**config.mk**
```make
export PLATFORM = asap7
export DESIGN_NAME = pipeline_ctrl
export DESIGN_NICKNAME = d
export VERILOG_FILES = /design/src/rtl/pipeline_pkg.sv /design/src/rtl/fwd_unit.sv /design/src/rtl/pipeline_ctrl.sv
export SDC_FILE = /design/constraint.sdc
export NUM_CORES = 1
export LEC_CHECK = 0
export ABC_AREA = 1
export BUFFER_PORTS_ARGS = -buffer_cell BUFx4_ASAP7_75t_R
export CORE_MARGIN = 1.2
export CORE_UTILIZATION = 58
export CORNER = TC
export CTS_CLUSTER_DIAMETER = 8
export CTS_CLUSTER_SIZE = 25
export DETAILED_ROUTE_END_ITERATION = 7
export PLACE_DENSITY = 0.83
export SYNTH_ARGS = -nofsm -noshare
export SYNTH_HDL_FRONTEND = slang
export SYNTH_HIERARCHICAL = 1
export SYNTH_MINIMUM_KEEP_SIZE = 0
export SYNTH_SLANG_ARGS = --single-unit
```
**constraint.sdc**
```tcl
# times in ps, capacitances in fF
create_clock -name clk -period 400 [get_ports clk]
set_clock_uncertainty 15 [all_clocks]
set_input_delay 40 -clock clk [delete_from_list [all_inputs] [get_ports clk]]
set_output_delay 40 -clock clk [all_outputs]
set_load 2 [all_outputs]
```
**src/rtl/pipeline_pkg.sv**
```systemverilog
// rtl/pipeline_pkg.sv - shared types and helpers for the pipeline hazard/forwarding controller
package pipeline_pkg;

    // Stage records hold register addresses at this width; ADDRESS_WIDTH must not exceed it.
    localparam int REG_ADDR_W = 8;

    typedef logic [REG_ADDR_W-1:0] reg_addr_t;

    typedef enum logic [1:0] {
        FWD_REG = 2'b00,
        FWD_WB  = 2'b01,
        FWD_MEM = 2'b10
    } fwd_sel_t;

    typedef struct packed {
        logic      valid;
        reg_addr_t rs1;
        reg_addr_t rs2;
        reg_addr_t rd;
        logic      regwrite;
        logic      memread;
    } ex_rec_t;

    typedef struct packed {
        logic      valid;
        reg_addr_t rd;
        logic      regwrite;
        logic      memread;
    } mem_rec_t;

    typedef struct packed {
        logic      valid;
        reg_addr_t rd;
        logic      regwrite;
    } wb_rec_t;

    // True when a stage will write register r; x0 is never a real destination.
    function automatic logic stage_writes(input logic valid, input logic regwrite,
                                          input reg_addr_t rd, input reg_addr_t r);
        return valid && regwrite && (r != '0) && (rd == r);
    endfunction

endpackage

```
**src/rtl/fwd_unit.sv**
```systemverilog
// rtl/fwd_unit.sv - operand forwarding select for one EX source register
module fwd_unit
    import pipeline_pkg::*;
(
    input  reg_addr_t src,
    input  mem_rec_t  mem,
    input  wb_rec_t   wb,
    output fwd_sel_t  sel
);

    // EX/MEM result wins over MEM/WB; a load still in MEM has no data to forward yet.
    always_comb begin
        sel = FWD_REG;
        if (stage_writes(mem.valid, mem.regwrite, mem.rd, src) && !mem.memread) begin
            sel = FWD_MEM;
        end else if (stage_writes(wb.valid, wb.regwrite, wb.rd, src)) begin
            sel = FWD_WB;
        end
    end

endmodule

```
**src/rtl/pipeline_ctrl.sv**
```systemverilog
// rtl/pipeline_ctrl.sv - hazard, flush and forwarding control for the 5-stage core (option macro: PIPELINE_FWD_EN)
module pipeline_ctrl
    import pipeline_pkg::*;
#(
    parameter int ADDRESS_WIDTH = 5,
    parameter int CNT_WIDTH     = 16
) (
    input  logic                     clk,
    input  logic                     rst,
    input  logic                     fetch_valid,
    input  logic [ADDRESS_WIDTH-1:0] id_rs1,
    input  logic [ADDRESS_WIDTH-1:0] id_rs2,
    input  logic                     id_uses_rs1,
    input  logic                     id_uses_rs2,
    input  logic [ADDRESS_WIDTH-1:0] id_rd,
    input  logic                     id_regwrite,
    input  logic                     id_memread,
    input  logic                     ex_branch_taken,
    output logic                     pc_en,
    output logic                     ifid_en,
    output logic                     ifid_flush,
    output logic                     idex_flush,
    output logic [1:0]               fwd_a,
    output logic [1:0]               fwd_b,
    output logic                     ex_valid,
    output logic                     mem_valid,
    output logic                     wb_valid,
    output logic                     wb_regwrite,
    output logic [CNT_WIDTH-1:0]     stall_cycles,
    output logic [CNT_WIDTH-1:0]     flush_count
);

    localparam logic [CNT_WIDTH-1:0] CNT_MAX = '1;

    logic      id_valid;
    ex_rec_t   ex_q;
    mem_rec_t  mem_q;
    wb_rec_t   wb_q;

    reg_addr_t rs1;
    reg_addr_t rs2;
    reg_addr_t rd;
    logic      stall;
    logic      flush;
    logic      ex_hit;

    assign rs1 = reg_addr_t'(id_rs1);
    assign rs2 = reg_addr_t'(id_rs2);
    assign rd  = reg_addr_t'(id_rd);

    assign ex_hit = (id_uses_rs1 && stage_writes(ex_q.valid, ex_q.regwrite, ex_q.rd, rs1)) ||
                    (id_uses_rs2 && stage_writes(ex_q.valid, ex_q.regwrite, ex_q.rd, rs2));

`ifdef PIPELINE_FWD_EN
    // Only a load in EX cannot be covered by forwarding.
    assign stall = ex_hit && ex_q.memread;
`else
    logic mem_hit;
    logic wb_hit;
    logic unused_fwd_fields;

    assign mem_hit = (id_uses_rs1 && stage_writes(mem_q.valid, mem_q.regwrite, mem_q.rd, rs1)) ||
                     (id_uses_rs2 && stage_writes(mem_q.valid, mem_q.regwrite, mem_q.rd, rs2));
    assign wb_hit  = (id_uses_rs1 && stage_writes(wb_q.valid, wb_q.regwrite, wb_q.rd, rs1)) ||
                     (id_uses_rs2 && stage_writes(wb_q.valid, wb_q.regwrite, wb_q.rd, rs2));

    // No bypass and no regfile write-through: wait until the producer has left WB.
    assign stall = ex_hit || mem_hit || wb_hit;
    assign unused_fwd_fields = ^{ex_q.rs1, ex_q.rs2, mem_q.memread};
`endif

    assign flush       = ex_branch_taken;
    assign pc_en       = !stall || flush;
    assign ifid_en     = !stall;
    assign ifid_flush  = flush;
    assign idex_flush  = stall || flush;

    assign ex_valid    = ex_q.valid;
    assign mem_valid   = mem_q.valid;
    assign wb_valid    = wb_q.valid;
    assign wb_regwrite = wb_q.valid && wb_q.regwrite;

`ifdef PIPELINE_FWD_EN
    fwd_sel_t sel_a;
    fwd_sel_t sel_b;

    fwd_unit u_fwd_a (.src(ex_q.rs1), .mem(mem_q), .wb(wb_q), .sel(sel_a));
    fwd_unit u_fwd_b (.src(ex_q.rs2), .mem(mem_q), .wb(wb_q), .sel(sel_b));

    assign fwd_a = sel_a;
    assign fwd_b = sel_b;
`else
    assign fwd_a = FWD_REG;
    assign fwd_b = FWD_REG;
`endif

    // Advance the per-stage records; a bubble or flush only clears the EX valid bit.
    always_ff @(posedge clk) begin
        if (rst) begin
            id_valid <= 1'b0;
            ex_q     <= '0;
            mem_q    <= '0;
            wb_q     <= '0;
        end else begin
            wb_q  <= '{valid: mem_q.valid, rd: mem_q.rd, regwrite: mem_q.regwrite};
            mem_q <= '{valid: ex_q.valid, rd: ex_q.rd, regwrite: ex_q.regwrite,
                       memread: ex_q.memread};
            ex_q  <= '{valid: id_valid && !idex_flush, rs1: rs1, rs2: rs2, rd: rd,
                       regwrite: id_regwrite, memread: id_memread};
            if (flush) begin
                id_valid <= 1'b0;
            end else if (!stall) begin
                id_valid <= fetch_valid;
            end
        end
    end

    // Saturating stall/flush counters; a stall hidden by a flush is not counted.
    always_ff @(posedge clk) begin
        if (rst) begin
            stall_cycles <= '0;
            flush_count  <= '0;
        end else begin
            if (stall && !flush && (stall_cycles != CNT_MAX)) begin
                stall_cycles <= stall_cycles + CNT_WIDTH'(1);
            end
            if (flush && (flush_count != CNT_MAX)) begin
                flush_count <= flush_count + CNT_WIDTH'(1);
            end
        end
    end

endmodule
```
# Word-level counts from Yosys, hierarchy flattened
# Cells that the tools add are included.
[totals]
output_inout_bits = 44
input_bits = 23
ff_bits = 63
[op_classes]
eq_ne = 8
addsub = 2
reduce_logical = 38
[ops]
columns = ["operator", "count"]
rows = [
  ["equality test 8 x 5 -> 1 bit", 6],
  ["adder 16 x 1 -> 16 bit, second input constant", 2],
  ["!= test 16 bit, second input constant", 2],
  ["logical AND 1 bit", 25],
  ["nonzero test 8 bit", 2],
  ["logical OR 1 bit", 7],
  ["zero test 1 bit", 3],
  ["OR reduction 2 bit", 1],
]

# Depth between registers and ports, before layout
# Gate-level depths: netlist of run 1.
[depth]
ltp_word = 10
mapped_depth = 12
ltp_nobuf = 10

# Worst setup path after synthesis of run 1
# Ideal clock, no wire load.
[synth_path]
kind = "flip-flop to flip-flop"
from = "register stall_cycles[0]"
to = "register stall_cycles[2]"
path_stages_with_launch = 10
arrival_ps = 298.2
period_less_slack_ps = 334.8
required_time_ps = 363.4
setup_slack_ps = 65.2
n_path_buf = 1
cell_sequence = "DFFHQNx1 -> NOR2x2 -> NAND3x2 -> NOR3x2 -> NAND3x2 -> NOR2x2 -> NAND3x2 -> BUFx4f -> NAND3x1 -> AOI21x1"
[synth_via]
elab_chain_len = 2
word_cells_on_any_way = 3
[synth_rtl]
columns = ["element", "line_no", "rtl"]
rows = [
  ["start: declaration", "pipeline_ctrl.sv:29", "output logic [CNT_WIDTH-1:0] stall_cycles,"],
  ["start signal: assignment", "pipeline_ctrl.sv:125", "stall_cycles <= stall_cycles + CNT_WIDTH'(1);"],
  ["parallel branches: the longest is 2 deep, another holds adder 16 x 1 -> 16 bit", "n/a", ""],
]
# Several ways; the timed one is not identified.
# A chain may end at the register's enable or synchronous reset.

# Worst setup path after layout of run 1
[layout_path]
from = "register mem_q[5] in the netlist's numbering"
to = "output idex_flush"
[layout_via]
elab_chain_len = 7
word_cells_on_any_way = 10
[layout_rtl]
columns = ["element", "line_no", "rtl"]
rows = [
  ["start: declaration", "pipeline_ctrl.sv:37", "mem_rec_t mem_q;"],
  ["start signal: assignment", "pipeline_ctrl.sv:106", "mem_q <= '{valid: ex_q.valid, rd: ex_q.rd, regwrite: ex_q.regwrite,"],
  ["equality test 8 x 5 -> 1 bit", "pipeline_pkg.sv:40", "return valid && regwrite && (r != '0) && (rd == r);"],
  ["logical AND 1 bit", "pipeline_pkg.sv:40", ""],
  ["logical AND 1 bit, on equally long branches", "pipeline_ctrl.sv:62, pipeline_ctrl.sv:63", ""],
  ["logical OR 1 bit (*)", "pipeline_ctrl.sv:62", "assign mem_hit = (id_uses_rs1 && stage_writes(mem_q.valid, mem_q.regwrite, mem_q.rd, rs1)) ||"],
  ["logical OR 1 bit (*) (2 in a row)", "pipeline_ctrl.sv:68", "assign stall = ex_hit || mem_hit || wb_hit;"],
  ["logical OR 1 bit (*)", "pipeline_ctrl.sv:76", "assign idex_flush = stall || flush;"],
  ["end: declaration", "pipeline_ctrl.sv:22", "output logic idex_flush,"],
]
# Mark *: on every way between the ends. The rest lies on a longest branch, timed or not.

==> metrics, run 1 <==
Area Overhead vs Synth 15.7%; hold depth 3; crit-path max cell delay 82 ps; WP buf/inv 1; CP Data Required Time 345 ps; final worst setup slack 16.6 ps; clk sink count 54; Yosys cell types 35; Ant. Diodes 0; crit end category output port; R2R Setup Slk 41 ps; fin crit share 95.8%; hold endpoint ex_q[6]; Hold Path Class in2reg; VDD IR max 1.62 mV; worst skew pair latency 60 ps; M4 routed WL 73 um; worst slew pin tran 148 ps; CP startpoint mem_q[5]; delay-heaviest family, CP simple AND/OR/NAND/NOR gates; hold_sp id_rd[4]; FF-to-FF Start stall_cycles[0]; synthesis-stage register bit count 54; Sw Share 25.6%; Worst Setup Start Kind flop; R2R Path End stall_cycles[1]; CP max FO 5; Slew headroom 53.9%; NumNets Final 503; top cells by area, synth DFFHQNx1 (30%), NOR2x1 (10%), AOI21x1 (7.3%); routability cong. 0.565; status finished, final reports clean; fillers 488; Mapped Cells 417; clock power share 33.0%; final setup violation count 0; die area 143 um^2; combinational power share 14.8%; Seq/Total Area, Yosys 29.7%; I/O pins 67; drt wl/cell 1.63 um; Synth top area share 29.7%; worst-case clock buffer depth 2; buffers added on ports 61; Arrival @ worst endpoint 328 ps; Avg Vias per Cell 6.22; layout cell share with drive strength beyond 1 34.5%; DRT M2 WL 333 um; Hold Violations, Final 0; GRT Resource Usage Total 8.04%; CTS Buf Count 5; commonest non-fill, non-tap cell in the layout NOR2x1; row cnt 34; reg2reg path depth 9; DRT iter0 DRCs 27; max-slew violations 0; Max Fclk 2.61 GHz; pre-CTS setup slack 45.1 ps; Clk pin slew, worst setup/hold paths 46 ps; most frequent cells in the layout NOR2x1 (63), BUFx4 (61), DFFHQNx1 (53); core area 87.2 um^2; Starting Density 60.7%; # DRC 0; Leak 55.7 nW; Internal 0.235 mW; global-route wire length before repair 1490 um; Die Ht 12.0 um; Setup CP Type reg2out; total grt overflow 0; final WL 896 um; DP HPWL 697 um; RSZ-0062 raised after global routing no; Die X 12.0 um; min Tclk post-route 383 ps; root buf cell BUFx2; post-route ant nets 0; cell type with the largest total area after synthesis DFFHQNx1; Yosys warning count 32; largest net degree at the start of global routing 37; TritonRoute pass-1 iters 3; pwr dens 5150 mW/mm^2; max cap viols 0; Avg Cell Area, Syn 0.127 um^2; Clock H-tree levels 2; Fin Setup TNS 0 ps; routed wl M3 451 um; Synth Cell Area 53.0 um^2; CTS tree built; CP Cell Sequence OA21x2, AND2x4, NAND2x2, NOR2x1, OAI21x1, NAND2x1, NOR2x1, NAND2x1, BUFx4; vias in the first global route 3,370; Slowest cell on crit path DFFHQNx1; vias post-DR 3,416; Seq pwr share 52.2%; NetSw 0.0809 mW
==> metrics by stage <==
stage	instances	util [%]	hold slack [ps]	instance area, um^2	power, mW
after floorplan	420	-	32.0	53.1	0.210
after global placement	528	67.8	38.0	59.2	0.216
after detailed placement	528	67.8	38.1	59.2	0.217
after CTS	545	69.9	0.193	61.0	0.316
after global routing	549	70.3	0.990	61.3	0.324
final	549	70.3	3.83	61.3	0.315
==> layout make-up <==
type / count / area, um^2 / area share, %
clock buffer: 8 / 1.12 / 1.83
tie: 4 / 0.175 / 0.285
tap: 68 / 1.98 / 3.24
timing repair buffer: 78 / 7.65 / 12.5
inverter: 58 / 2.74 / 4.47
sequential: 54 / 15.8 / 25.7
multi-input combinational: 279 / 31.9 / 52.0
==> Yosys cell counts (all sizes together) <==
master / number
OR3: 2
BUF: 25
NOR3: 1
XNOR2: 2
NAND2: 39
OA21: 16
AOI22: 5
AOI211: 3
NAND3: 24
AO21: 8
TIELO: 1
AND3: 10
AOI21: 33
DFFHQN: 54
AND4: 1
AND2: 17
OAI22: 4
NOR2: 69
INV: 58
OR2: 3
AO31: 1
XOR2: 18
OAI21: 23
==> worst max path at each step <==
stage | slack [ps] | depth (start not counted) | to
CTS | 13 | 10 | idex_flush
global route | 1 | 10 | idex_flush
global placement | 50 | 8 | flush_count[5]
finish | 17 | 9 | idex_flush
detailed placement | 45 | 8 | flush_count[5]
floorplan | 65 | 9 | stall_cycles[2]
==> repair_timing <==
action	4_1_cts	5_1_grt
hold buffers	8	4
setup endpoints to repair	1	1
hold endpoints to repair	7	4
gates cloned	0	0
pin swaps	1	0
setup buffers	1	0
resized for setup	0	2
==> state kept, by name, summed over array words and instances, names as in the netlist <==
| register | flops |
|---|---|
| ex_q | 6 |
| wb_valid | 1 |
| mem_valid | 1 |
| wb_q | 6 |
| stall_cycles | 16 |
| ex_valid | 1 |
| flush_count | 16 |
| mem_q | 6 |
| id_valid | 1 |
==> power groups by stage <==
stage	registers, mW	clock network, mW	logic, mW
final	0.165	0.104	0.0468
after global placement	0.172	0	0.0443
after global routing	0.165	0.109	0.0492
after floorplan	0.171	0	0.0384
after CTS	0.165	0.105	0.0463
after detailed placement	0.172	0	0.0449
==> tightest hold or removal path: stages <==
cell    delay, ps
BUFx2          15
BUFx4          24
AND2x2         20
==> cell families (layout without fill, tap and decap cells) <==
kind of cell,Yosys count,count (layout),share of synthesized area [%]
flip-flops,54,54,29.7
other,1,4,0.0826
buffers and inverters,83,144,10.0
XOR/XNOR,20,20,6.14
AND/OR/NAND/NOR,166,166,33.4
AO/OA/AOI/OAI,93,93,20.6
==> per-layer routing <==
layer  vias up  GRT usage (%)  share of wire [%]
M1        1423              -                  -
M2        1808           16.8                 37
M3         143           17.0                 50
M4          42           2.46                8.1
M5           0           2.66                4.2
M6           0              0                  0
M7           -              0                  0
Power figures use the tool's default switching activity.
==> inputs of run 2 (changes only) <==
==> constraint.sdc (replaced) <==
# times in ps, capacitances in fF
create_clock -name clk -period 400 [get_ports clk]
set_clock_uncertainty 15 [all_clocks]
set_input_delay 40 -clock clk [delete_from_list [all_inputs] [get_ports clk]]
set_output_delay 40 -clock clk [all_outputs]
set_load 1 [all_outputs]
==> run 2 against run 1 <==
Global-route usage barely moved. Design area fell by 0.88%. First-iteration DRC count rose by 11%. Critical path depth rose by 1. Count of clock-buffer cells in the layout did not move. Register-to-register slack barely moved. Combinational power fell by 2%. Largest power group unchanged.
==> metrics, run 2 (synthesis gave the netlist of run 1 again) <==
largest net degree at the start of global routing 37; Setup CP Type reg2out; Die X 12.0 um; Hold Violations, Final 0; Ant. Diodes 0; min Tclk post-route 384 ps; combinational power share 15.8%; most frequent cells in the layout NOR2x1 (63), BUFx4 (61), DFFHQNx1 (54); CTS Buf Count 5; layout cell share with drive strength beyond 1 33.8%; DP HPWL 707 um; delay-heaviest family, CP simple AND/OR/NAND/NOR gates; root buf cell BUFx2; CP max FO 4; die area 143 um^2; CP Cell Sequence INVx1, OAI22x1, NOR2x1, NAND2x2, NOR2x1, OAI21x1, NAND2x1, NOR2x1, NAND2x1, BUFx4; final setup violation count 0; WP buf/inv 2; post-placement cell area 59.2 um^2; post-route ant nets 0; # DRC 0; worst slew pin tran 148 ps; I/O pins 67; Sw Share 26.8%; Leak 54.9 nW; final WL 904 um; Slew headroom 53.7%; Internal 0.212 mW; pwr dens 4770 mW/mm^2; worst skew pair latency 59 ps; RSZ-0062 raised after global routing no; fin crit share 96.1%; core area 87.2 um^2; Avg Vias per Cell 6.40; vias in the first global route 3,369; placed insts 528; crit end category output port; max-slew violations 0; TritonRoute pass-1 iters 5; Clock H-tree levels 2; hold slack 3.56 ps; row cnt 34; Arrival @ worst endpoint 329 ps; Clk pin slew, worst setup/hold paths 47 ps; Resize count post-CTS 0; worst-case clock buffer depth 2; clk sink count 54; buffers added on ports 61; total grt overflow 0; max cap viols 0; routability cong. 0.567; fillers 466; Final Instance Area 60.8 um^2; crit-path max cell delay 73 ps; Regs by FF count flush_count x16, stall_cycles x16; drt wl/cell 1.65 um; CTS tree built; Seq pwr share 56.8%; commonest non-fill, non-tap cell in the layout NOR2x1; Worst Setup Start Kind flop; clock power share 27.4%; global-route wire length before repair 1490 um; NetSw 0.0777 mW; Area Overhead vs Synth 14.7%; Critical Path Most Common Cell NOR2x1; Die Ht 12.0 um; vias post-DR 3,499; VDD IR max 1.70 mV; Max Fclk 2.60 GHz; Fin Setup TNS 0 ps; DRT iter0 DRCs 30; NumNets Final 501; Non-Filler Instances 547; Starting Density 60.7%; CP Data Required Time 345 ps; Hold Path Class in2reg; status finished, final reports clean; GRT Resource Usage Total 8.09%; Slowest cell on crit path DFFHQNx1
-- run 2: cell types whose count changed in the layout (fill, tap and decap cells not counted), sizes merged --
cell,delta
BUF,-2
-- run 2: repair_timing --
| item | CTS | global route |
|---|---|---|
| setup buffers | 1 | 0 |
| hold buffers | 7 | 3 |
| endpoints found under the hold margin | 7 | 3 |
| setup endpoints to repair | 1 | 0 |
-- run 2: worst register-to-register path, delay by kind of cell (launching register included) --
| kind | cells | stage delay (ps) |
|---|---|---|
| AOI/OAI and AO/OA | 3 | 86 |
| buffers and inverters | 1 | 38 |
| DFF | 1 | 69 |
| and+or+nand+nor | 4 | 141 |
-- run 2: power groups by stage --
stage | combinational, mW | sequential [mW] | clock, mW
CTS | 0.0455 | 0.165 | 0.0797
global route | 0.0481 | 0.165 | 0.0844
global placement | 0.0437 | 0.172 | 0
floorplan | 0.0378 | 0.171 | 0
detailed placement | 0.0443 | 0.172 | 0
finish | 0.0458 | 0.165 | 0.0793
-- run 2: cell type report --
class / instances / area [um^2] / area share [%]
clock buffers: 8 / 0.758 / 1.25
inverters: 58 / 2.73 / 4.49
multi-input cells: 279 / 31.9 / 52.4
flip-flops and latches: 54 / 15.7 / 25.9
well taps: 68 / 1.98 / 3.26
tie cells: 4 / 0.175 / 0.288
repair buffers: 76 / 7.51 / 12.4
-- run 2: stage by stage --
step	util, %	setup slack, ps	total power [mW]
after global placement	67.8	50.1	0.216
after CTS	69.4	15.6	0.290
final	69.6	15.6	0.290
after detailed placement	67.8	45.2	0.216
after global routing	69.6	1.52	0.297
after floorplan	-	65.5	0.209
-- run 2: worst paths after layout --
kind / startpoint / slack [ps] / end / depth (start not counted)
max: mem_q[3] / 16 / idex_flush / 10
min: id_rd[3] / 4 / ex_q[5] / 3
max reg2reg: flush_count[0] / 41 / flush_count[5] / 8
min reg2reg: ex_q[1] / 38 / mem_q[1] / 1
-- run 2: per-layer routing --
| metal | routed length, um | global-route usage, % | up-vias |
|---|---|---|---|
| M1 | - | - | 1420 |
| M5 | 43 | 2.48 | 0 |
| M7 | 0 | 0 | - |
| M3 | 457 | 17.3 | 159 |
| M2 | 315 | 16.4 | 1881 |
| M4 | 88 | 3.09 | 39 |
| M6 | 0 | 0 | 0 |
==> inputs of run 3 (changes only) <==
--- a/config.mk
+++ b/config.mk
@@ -7,13 +7,14 @@
 export LEC_CHECK = 0
 export ABC_AREA = 1
 export BUFFER_PORTS_ARGS = -buffer_cell BUFx4_ASAP7_75t_R
-export CORE_MARGIN = 1.2
-export CORE_UTILIZATION = 58
+export CELL_PAD_IN_SITES_DETAIL_PLACEMENT = 1
+export CELL_PAD_IN_SITES_GLOBAL_PLACEMENT = 2
+export CORE_UTILIZATION = 37
 export CORNER = TC
 export CTS_CLUSTER_DIAMETER = 8
 export CTS_CLUSTER_SIZE = 25
 export DETAILED_ROUTE_END_ITERATION = 7
-export PLACE_DENSITY = 0.83
+export PLACE_DENSITY_LB_ADDON = 0.1
 export SYNTH_ARGS = -nofsm -noshare
 export SYNTH_HDL_FRONTEND = slang
 export SYNTH_HIERARCHICAL = 1
==> run 3 against run 2 <==
Via count down 2.5%. Largest cell class unchanged. Count of clock-buffer cells in the layout down 3. Combinational power rose by 1%. Register-to-register slack is essentially flat.
==> metrics, run 3 (synthesis gave the netlist of run 1 again) <==
status finished, final reports clean; Non-Filler Instances 570; Worst Setup Start Kind flop; drt wl/cell 1.86 um; largest net degree at the start of global routing 38; global-route wire length before repair 1680 um; Leak 55.2 nW; CP max FO 3; NumNets Final 504; CTS tree built; Clock H-tree levels 2; final setup violation count 0; # DRC 0; placed insts 548; VDD IR max 1.65 mV; Setup CP Type reg2out; clock power share 28.5%; Max Fclk 2.62 GHz; CTS Buf Count 5; Die X 14.0 um; Hold Violations, Final 0; Final Instance Area 61.6 um^2; vias post-DR 3,411; Slew headroom 48.6%; Regs by FF count flush_count x16, stall_cycles x16; Seq pwr share 55.8%; root buf cell BUFx4; Avg Vias per Cell 5.98; Area Overhead vs Synth 16.2%; min Tclk post-route 382 ps; max-slew violations 0; crit end category output port; worst-case clock buffer depth 2; hold slack 3.49 ps; Starting Density 37.4%; Arrival @ worst endpoint 327 ps; buffers added on ports 61; TritonRoute pass-1 iters 3; commonest non-fill, non-tap cell in the layout BUFx4; post-route ant nets 0; NetSw 0.0863 mW; total grt overflow 0; Slowest cell on crit path DFFHQNx1; final WL 1060 um; Die Ht 14.0 um; routability cong. 0.532; row cnt 44; core area 142 um^2; pwr dens 4800 mW/mm^2; total power draw 0.295 mW; layout cell share with drive strength beyond 1 34.9%; Ant. Diodes 0; final worst setup slack 17.9 ps; fin crit share 95.5%; RSZ-0062 raised after global routing no; die area 195 um^2; I/O pins 67; DP HPWL 802 um; pre-CTS setup slack 42.2 ps; Hold Path Class in2reg; Internal 0.209 mW; Clk pin slew, worst setup/hold paths 32 ps; post-placement cell area 59.7 um^2; worst slew pin tran 164 ps; max cap viols 0; vias in the first global route 3,499; worst skew pair latency 62 ps; DRT iter0 DRCs 17; CP Cell Sequence XNOR2x2, NOR2x1, NAND2x1, NOR2x1, OAI21x1, NAND2x1, NOR2x1, NAND2x1, BUFx4; fin util 43.4%; CP Data Required Time 345 ps; Sw Share 29.2%; GRT Resource Usage Total 6.89%; combinational power share 15.7%; most frequent cells in the layout BUFx4 (66), NOR2x1 (63), DFFHQNx1 (51); clk sink count 54; Fin Setup TNS 0 ps; crit-path max cell delay 73 ps
==> run 3: cell count changes in the layout (fill, tap and decap cells not counted), sizes merged <==
| cell | before | now |
|---|---|---|
| INV | 58 | 61 |
==> run 3: worst paths after layout <==
path                         from         endpoint  slack (ps)  cells after the start
setup / recovery         mem_q[4]       idex_flush          18                      9
setup reg to reg  stall_cycles[0]  stall_cycles[7]          42                      9
hold / removal           id_rd[4]          ex_q[6]           3                      3
hold reg to reg    flush_count[4]   flush_count[4]          37                      1
==> run 3: power by group through the flow <==
stage | sequential (mW) | clock [mW] | combinational (mW)
finish | 0.165 | 0.0842 | 0.0463
global route | 0.165 | 0.0909 | 0.0490
CTS | 0.165 | 0.0867 | 0.0459
detailed placement | 0.172 | 0 | 0.0447
global placement | 0.172 | 0 | 0.0443
floorplan | 0.171 | 0 | 0.0378
==> run 3: repair_timing <==
item,CTS,global route
resized for setup,0,3
setup endpoints to repair,1,2
hold buffers,7,5
hold endpoints to repair,7,5
pin swaps,1,0
setup buffers,1,1
==> run 3: routing by layer <==
layer | global-route usage [%] | vias to the layer above | wire length (um)
M1 | - | 1426 | -
M3 | 14.5 | 108 | 539
M2 | 13.9 | 1828 | 422
M7 | 0 | - | 0
M6 | 0 | 0 | 0
M4 | 1.94 | 47 | 49
M5 | 3.03 | 2 | 50
==> run 3: critical path: cells and delay by family, from the launching register on <==
| kind | cells | cell delay [ps] |
|---|---|---|
| buffers and inverters | 1 | 26 |
| AOI/OAI and AO/OA | 1 | 17 |
| xor gates and xnor gates | 1 | 44 |
| and+or+nand+nor | 6 | 103 |
| DFF | 1 | 73 |
==> run 3: area by class of cell <==
| cell class | count | area [um^2] |
|---|---|---|
| inverters | 58 | 2.73 |
| clock buffers | 5 | 0.510 |
| tie cells | 4 | 0.175 |
| flip-flops and latches | 54 | 15.8 |
| well taps | 88 | 2.57 |
| multi-input cells | 279 | 31.9 |
| fillers | 937 | 80.2 |
| repair buffers | 79 | 7.68 |
| clock inverters | 3 | 0.248 |
